--- config.mk ---
export PLATFORM = asap7
export DESIGN_NAME = qs_order_gen
export DESIGN_NICKNAME = d
export VERILOG_FILES = /design/src/rtl/qs_pkg.sv /design/src/rtl/qs_pos_clip.sv /design/src/rtl/qs_order_gen.sv
export SDC_FILE = /design/constraint.sdc
export NUM_CORES = 1
export LEC_CHECK = 0
export ABC_AREA = 1
export BUFFER_PORTS_ARGS = -buffer_cell BUFx2_ASAP7_75t_R
export CAP_MARGIN = 15
export CORE_MARGIN = 1.2
export CORE_UTILIZATION = 55
export CORNER = BC
export CTS_BUF_LIST = BUFx8_ASAP7_75t_R
export DETAILED_ROUTE_END_ITERATION = 7
export GPL_ROUTABILITY_DRIVEN = 0
export MAX_ROUTING_LAYER = M5
export PLACE_DENSITY = 0.79
export SETUP_SLACK_MARGIN = 5.0
export SYNTH_ARGS = -nofsm -noshare
export SYNTH_HDL_FRONTEND = slang
export SYNTH_SLANG_ARGS = --single-unit
--- constraint.sdc ---
# times in ps, capacitances in fF
create_clock -name clk -period 450 [get_ports clk]
set_clock_uncertainty 15 [all_clocks]
set_input_delay 67.5 -clock clk [delete_from_list [all_inputs] [get_ports clk]]
set_output_delay 67.5 -clock clk [all_outputs]
set_load 1 [all_outputs]
--- src/rtl/qs_pkg.sv ---
// qs_pkg: shared Q16.16 types and order-generator state encoding
package qs_pkg;
    typedef logic signed [31:0] q16_t;
    localparam q16_t Q16_ONE = 32'sd65536;
    typedef enum logic [2:0] {IDLE, EVAL, SEND, COOL, HALT} qs_ord_state_e;
endpackage

--- src/rtl/qs_pos_clip.sv ---
// qs_pos_clip: order quantity clipped to the remaining position headroom
module qs_pos_clip #(
    parameter int DATA_W    = 32,
    parameter int ORDER_QTY = 65536,
    parameter int POS_LIMIT = 196608
) (
    input  logic signed [DATA_W-1:0] pos,
    input  logic                     side,
    output logic        [DATA_W-1:0] qty,
    output logic                     zero
);
    localparam logic signed [DATA_W:0] LIM = (DATA_W+1)'(POS_LIMIT);
    localparam logic signed [DATA_W:0] OQ  = (DATA_W+1)'(ORDER_QTY);
    logic signed [DATA_W:0] head, wide;
    assign head = side ? LIM - {pos[DATA_W-1], pos} : LIM + {pos[DATA_W-1], pos};
    assign wide = head < OQ ? head : OQ;
    assign zero = wide[DATA_W] || wide == '0;
    assign qty  = wide[DATA_W-1:0];
endmodule

--- src/rtl/qs_order_gen.sv ---
// qs_order_gen: turns accepted strategy samples into position-limited orders
module qs_order_gen
    import qs_pkg::*;
#(
    parameter int DATA_W    = 32,
    parameter int THRESH    = 16384,
    parameter int ORDER_QTY = 65536,
    parameter int POS_LIMIT = 196608,
    parameter int COOLDOWN  = 4
) (
    input  logic                     clk,
    input  logic                     rst_n,
    input  logic                     sig_valid,
    output logic                     sig_ready,
    input  logic signed [DATA_W-1:0] signal_in,
    input  logic                     allow_in,
    input  logic                     kill_in,
    output logic                     ord_valid,
    input  logic                     ord_ready,
    output logic                     ord_side,
    output logic        [DATA_W-1:0] ord_qty,
    output logic signed [DATA_W-1:0] position_out,
    output logic                     halted,
    input  logic                     clear_halt,
    output logic [15:0]              drop_cnt
);
    localparam int CW = $clog2(COOLDOWN + 2);
    localparam logic signed [DATA_W-1:0] TH = DATA_W'(THRESH);
    qs_ord_state_e state, state_n;
    logic signed [DATA_W-1:0] sig_r, sig_n, pos_n;
    logic allow_r, allow_n, kill_r, kill_n, valid_n, side_n, buy, trig, zero;
    logic [DATA_W-1:0] qty_n, clip_qty;
    logic [15:0] drop_n;
    logic [CW-1:0] cnt, cnt_n;
    assign buy  = !sig_r[DATA_W-1] && |sig_r;
    assign trig = sig_r > TH || sig_r < -TH;
    qs_pos_clip #(.DATA_W(DATA_W), .ORDER_QTY(ORDER_QTY), .POS_LIMIT(POS_LIMIT)) u_clip (
        .pos(position_out), .side(buy), .qty(clip_qty), .zero(zero)
    );
    // next-state and next-output decode; every register reloads itself by default
    always_comb begin
        state_n = state;
        sig_n   = sig_r;
        allow_n = allow_r;
        kill_n  = kill_r;
        valid_n = ord_valid;
        side_n  = ord_side;
        qty_n   = ord_qty;
        pos_n   = position_out;
        drop_n  = drop_cnt;
        cnt_n   = cnt;
        case (state)
            IDLE: if (sig_valid && sig_ready) begin
                sig_n   = signal_in;
                allow_n = allow_in;
                kill_n  = kill_in;
                state_n = EVAL;
            end
            EVAL: if (kill_r) state_n = HALT;
                else if (!allow_r || !trig || zero) begin
                    drop_n  = drop_cnt + 16'(drop_cnt != 16'hFFFF);
                    state_n = IDLE;
                end else begin
                    valid_n = 1'b1;
                    side_n  = buy;
                    qty_n   = clip_qty;
                    state_n = SEND;
                end
            SEND: if (ord_ready) begin
                pos_n   = ord_side ? position_out + $signed(ord_qty) : position_out - $signed(ord_qty);
                valid_n = 1'b0;
                cnt_n   = CW'(COOLDOWN);
                state_n = COOLDOWN > 0 ? COOL : IDLE;
            end
            COOL: begin
                cnt_n   = cnt - 1'b1;
                state_n = cnt <= 1 ? IDLE : COOL;
            end
            HALT: state_n = clear_halt ? IDLE : HALT;
            default: state_n = IDLE;
        endcase
    end
    // state and output registers; ready/halted decode the upcoming state
    always_ff @(posedge clk) begin
        if (!rst_n) begin
            state        <= IDLE;
            sig_ready    <= 1'b0;
            halted       <= 1'b0;
            sig_r        <= '0;
            allow_r      <= 1'b0;
            kill_r       <= 1'b0;
            ord_valid    <= 1'b0;
            ord_side     <= 1'b0;
            ord_qty      <= '0;
            position_out <= '0;
            drop_cnt     <= '0;
            cnt          <= '0;
        end else begin
            state        <= state_n;
            sig_ready    <= state_n == IDLE || state_n == HALT;
            halted       <= state_n == HALT;
            sig_r        <= sig_n;
            allow_r      <= allow_n;
            kill_r       <= kill_n;
            ord_valid    <= valid_n;
            ord_side     <= side_n;
            ord_qty      <= qty_n;
            position_out <= pos_n;
            drop_cnt     <= drop_n;
            cnt          <= cnt_n;
        end
    end
endmodule

==> implementation parameters <==
Parameter                              Value

Cells and area
  Final nets ... 1638
  Multi-input logic area ... 116 um^2
  Synthesis-to-layout area growth ... 11.8%
  Ant. Diodes ... 0
  Fill cells ... 1567
  Fraction of layout cells with a size suffix above 1 ... 35.5%
  Reg area ... 36.1 um^2
  Post-route cell area ... 186 um^2
  Cell Count, Final, Fillers Out ... 1736

Logic synthesis
  Synth unique cells ... 36
  Count of mapped cells out of synthesis ... 1457
  Share of the synthesized area in the top cell type ... 21.5%
  Leading register cell type out of synthesis ... DFFHQNx1_ASAP7_75t_R
  Mean Syn Cell Area ... 0.114 um^2
  Sequential area share after synthesis ... 21.5%
  Synth warn ... 1
  Flip-flop and latch count after synthesis ... 123
  Most frequent cells after synthesis ... 252 x NAND2x1_ASAP7_75t_R, 189 x INVx1_ASAP7_75t_R, 148 x NOR2x1_ASAP7_75t_R
  Proportion of register bits with asynchronous set or reset after synthesis ... 0%
  Cell area after technology mapping ... 167 um^2
  Dominant cell type by area after synthesis ... DFFHQNx1_ASAP7_75t_R
  Cell types occupying the most area after synthesis ... DFFHQNx1_ASAP7_75t_R 22%, NAND2x1_ASAP7_75t_R 13%, XOR2x2_ASAP7_75t_R 7.9%, NOR2x1_ASAP7_75t_R 7.8%, AOI21x1_ASAP7_75t_R 7.6%
  Most repeated cell in the gate-level netlist after synthesis ... NAND2x1_ASAP7_75t_R
  Mapped Nets ... 1498

Worst setup path
  Type of the worst setup path ... reg -> reg
  Data arrival, critical path ... 453 ps
  Reg2reg start ... position_out[0]$_SDFFE_PN0P_
  Max FO, Critical Path ... 21
  Critical Path Source Type ... register
  Start point of the critical path ... position_out[0]$_SDFFE_PN0P_
  Critical path required time ... 472 ps
  Critical path endpoint category ... register

CTS
  Worst-case clock buffer depth ... 2
  CTS tree ... built
  Clk pin slew, worst setup/hold paths ... 13 ps
  Master cell of the clock root buffer ... BUFx8_ASAP7_75t_R
  Clock insertion delay at the later pin of the skew report ... 50 ps
  Post-CTS Hold Fix Bufs ... 0
  Number of buffers created by CTS ... 17
  Clock H-tree levels ... 4
  Clock net sink count ... 123

Route
  Number of vias after detailed routing ... 12300
  Routed wire length on M4 ... 306 um
  Wire length on M3 ... 1800 um
  Detail-routed via count per cell ... 7.07
  First DRT Iteration DRCs ... 213
  Detailed-route DRC error count ... 0
  Total Wirelength ... 3530 um
  Number of search-and-repair iterations in the first detailed-routing pass ... 4
  Post-DR wirelength/cell ... 2.03 um
  DRT antenna net count ... 0
  Wire length on M2 ... 1320 um

Placement
  Total half-perimeter wirelength after legalization and detailed placement ... 2800 um
  Placement Cell Area ... 175 um^2
  Cell total after placement ... 1654
  Count of buffers inserted at the top-level ports ... 122
  Worst setup slack before clock tree synthesis ... 10.9 ps

Worst hold path
  Critical hold path startpoint ... ord_valid$_SDFFE_PN0P_
  Type of the tightest min-delay check ... reg -> reg

Floorplanning
  Area of the die ... 393 um^2
  I/O pin cnt ... 123
  Number of standard-cell rows in the floorplan ... 63
  Die H ... 19.8 um
  Core region area ... 295 um^2
  Die width ... 19.8 um
  Effective utilization at floorplan ... 56.6%

Timing
  FMAX ... 2320 MHz
  Post-layout min period ... 431 ps
  Post-route setup TNS ... 0 ps
  Worst-case setup margin in the final layout ... 18.9 ps
  Setup repair after global routing missed its margin ... false
  Final setup viols ... 0
  Worst-margin pin slew ... 230 ps
  Hold Vio Cnt, Final ... 0
  Final Max Tran Viols ... 0
  Worst hold margin ... 21.1 ps
  Worst-case headroom to the max-slew limit ... 28.0%
  Final period utilization ... 95.8%

GRT
  Via count of the first global-routing pass ... 11200
  Global-route wire length before repair ... 5530 um
  Maximum number of pins on one net before global-route repair ... 70
  Aggregate global routing overflow ... 0
  Global-route total usage across every layer ... 14.1%

Pwr
  Worst vdd ir ... 3.09 mV
  Power per Cell Area ... 5770 nW/um^2
  Static Leakage ... 0.138 uW

Run status
  Outcome ... finished clean

Flow run
  Max-cap violation count ... 0
-- area by class of cell --
cell class	count	area share [%]
Inverter	195	4.66
Timing Repair Buffer	197	8.76
Multi-Input combinational cell	1063	62.2
Sequential cell	123	19.4
Clock inverter	14	1.31
Tap cell	126	1.97
Clock buffer	18	1.69
-- metal layers --
metal / global-route usage, % / share of wire (%) / vias up
M1: - / - / 4926
M2: 24.9 / 37 / 6641
M3: 23.0 / 51 / 613
M4: 2.29 / 8.7 / 93
M5: 2.25 / 2.9 / 0
M6: - / 0 / 0
M7: - / 0 / -
-- kinds of logic (layout without fill, tap and decap cells) --
logic type      count (synthesis)  in the layout  share of synthesized area, %
flops                         123            123                          21.5
fa+ha+maj                       3              3                         0.324
compound gates                362            362                          24.0
buf+inv                       271            424                          9.15
xor+xnor                       90             90                          8.66
simple gates                  608            608                          36.3
-- layout by cell type (no fill, tap or decap), types with 5 or more instances in the layout --
master	count
BUFx6f_ASAP7_75t_R	12
AND2x2_ASAP7_75t_R	65
OAI21x1_ASAP7_75t_R	104
NOR2x1_ASAP7_75t_R	147
AND3x1_ASAP7_75t_R	32
INVx6_ASAP7_75t_R	5
INVx1_ASAP7_75t_R	188
OA21x2_ASAP7_75t_R	72
DFFHQNx1_ASAP7_75t_R	104
BUFx8_ASAP7_75t_R	18
NAND3x1_ASAP7_75t_R	33
OA211x2_ASAP7_75t_R	37
BUFx2_ASAP7_75t_R	122
OR2x2_ASAP7_75t_R	11
XNOR2x2_ASAP7_75t_R	8
XOR2x2_ASAP7_75t_R	82
AND4x1_ASAP7_75t_R	11
DFFHQNx2_ASAP7_75t_R	19
AO21x1_ASAP7_75t_R	39
BUFx3_ASAP7_75t_R	61
OR4x1_ASAP7_75t_R	8
AOI21x1_ASAP7_75t_R	109
NAND3x2_ASAP7_75t_R	11
NOR3x1_ASAP7_75t_R	8
AND3x4_ASAP7_75t_R	8
NAND2x2_ASAP7_75t_R	15
NAND2x1_ASAP7_75t_R	248
-- registers in the layout (all words and copies together), names as in the netlist --
register and count:
allow_r 1, cnt 3, drop_cnt 16, sig_ready 1, state 2, ord_valid 1
ord_side 1, kill_r 1, halted 1, sig_r 32, ord_qty 32, position_out 32
-- critical path, cell delays in order, from the launching register on --
cell and delay [ps]:
DFFHQNx2_ASAP7_75t_R 51, NAND2x2_ASAP7_75t_R 16, BUFx6f_ASAP7_75t_R 15, NOR2x2_ASAP7_75t_R 11, NAND2x1_ASAP7_75t_R 20, NOR2x1_ASAP7_75t_R 21, AOI21x1_ASAP7_75t_R 14, XOR2x2_ASAP7_75t_R 22
OAI21x1_ASAP7_75t_R 11, OAI21x1_ASAP7_75t_R 11, NOR2x1_ASAP7_75t_R 9, NAND2x1_ASAP7_75t_R 9, OAI21x1_ASAP7_75t_R 12, BUFx6f_ASAP7_75t_R 20, INVx3_ASAP7_75t_R 13, NOR2x1_ASAP7_75t_R 15
NOR2x1_ASAP7_75t_R 11, NAND2x1_ASAP7_75t_R 14, INVx1_ASAP7_75t_R 9, AOI21x1_ASAP7_75t_R 22, BUFx12_ASAP7_75t_R 28, NAND3x1_ASAP7_75t_R 11, AOI21x1_ASAP7_75t_R 12
-- report_power, final --
group | internal (uW) | switching (uW) | total [uW]
Combinational | 87.7 | 126 | 214
Sequential | 429 | 11.5 | 440
Clock | 208 | 213 | 421
Total | 724 | 350 | 1080
-- final timing paths --
kind              slack, ps                 endpoint  cells after the start
setup / recovery         19  ord_qty[1]$_SDFFE_PN0P_                     22
hold / removal           21   ord_valid$_SDFFE_PN0P_                      1
hold reg to reg          21   ord_valid$_SDFFE_PN0P_                      1
setup reg to reg         19  ord_qty[1]$_SDFFE_PN0P_                     22
-- what timing repair did --
action	4_1_cts	5_1_grt
setup buffers	0	49
gates resized for setup	0	32
endpoints found under the setup margin	0	52
-- per-stage QoR --
step | power [uW] | utilization (%)
after floorplan | 629 | -
after detailed placement | 652 | 59.5
final | 1080 | 63.2
after global placement | 651 | 59.5
after global routing | 1100 | 63.2
after CTS | 1060 | 61.4
No activity file was read; power rests on OpenSTA's default activity.
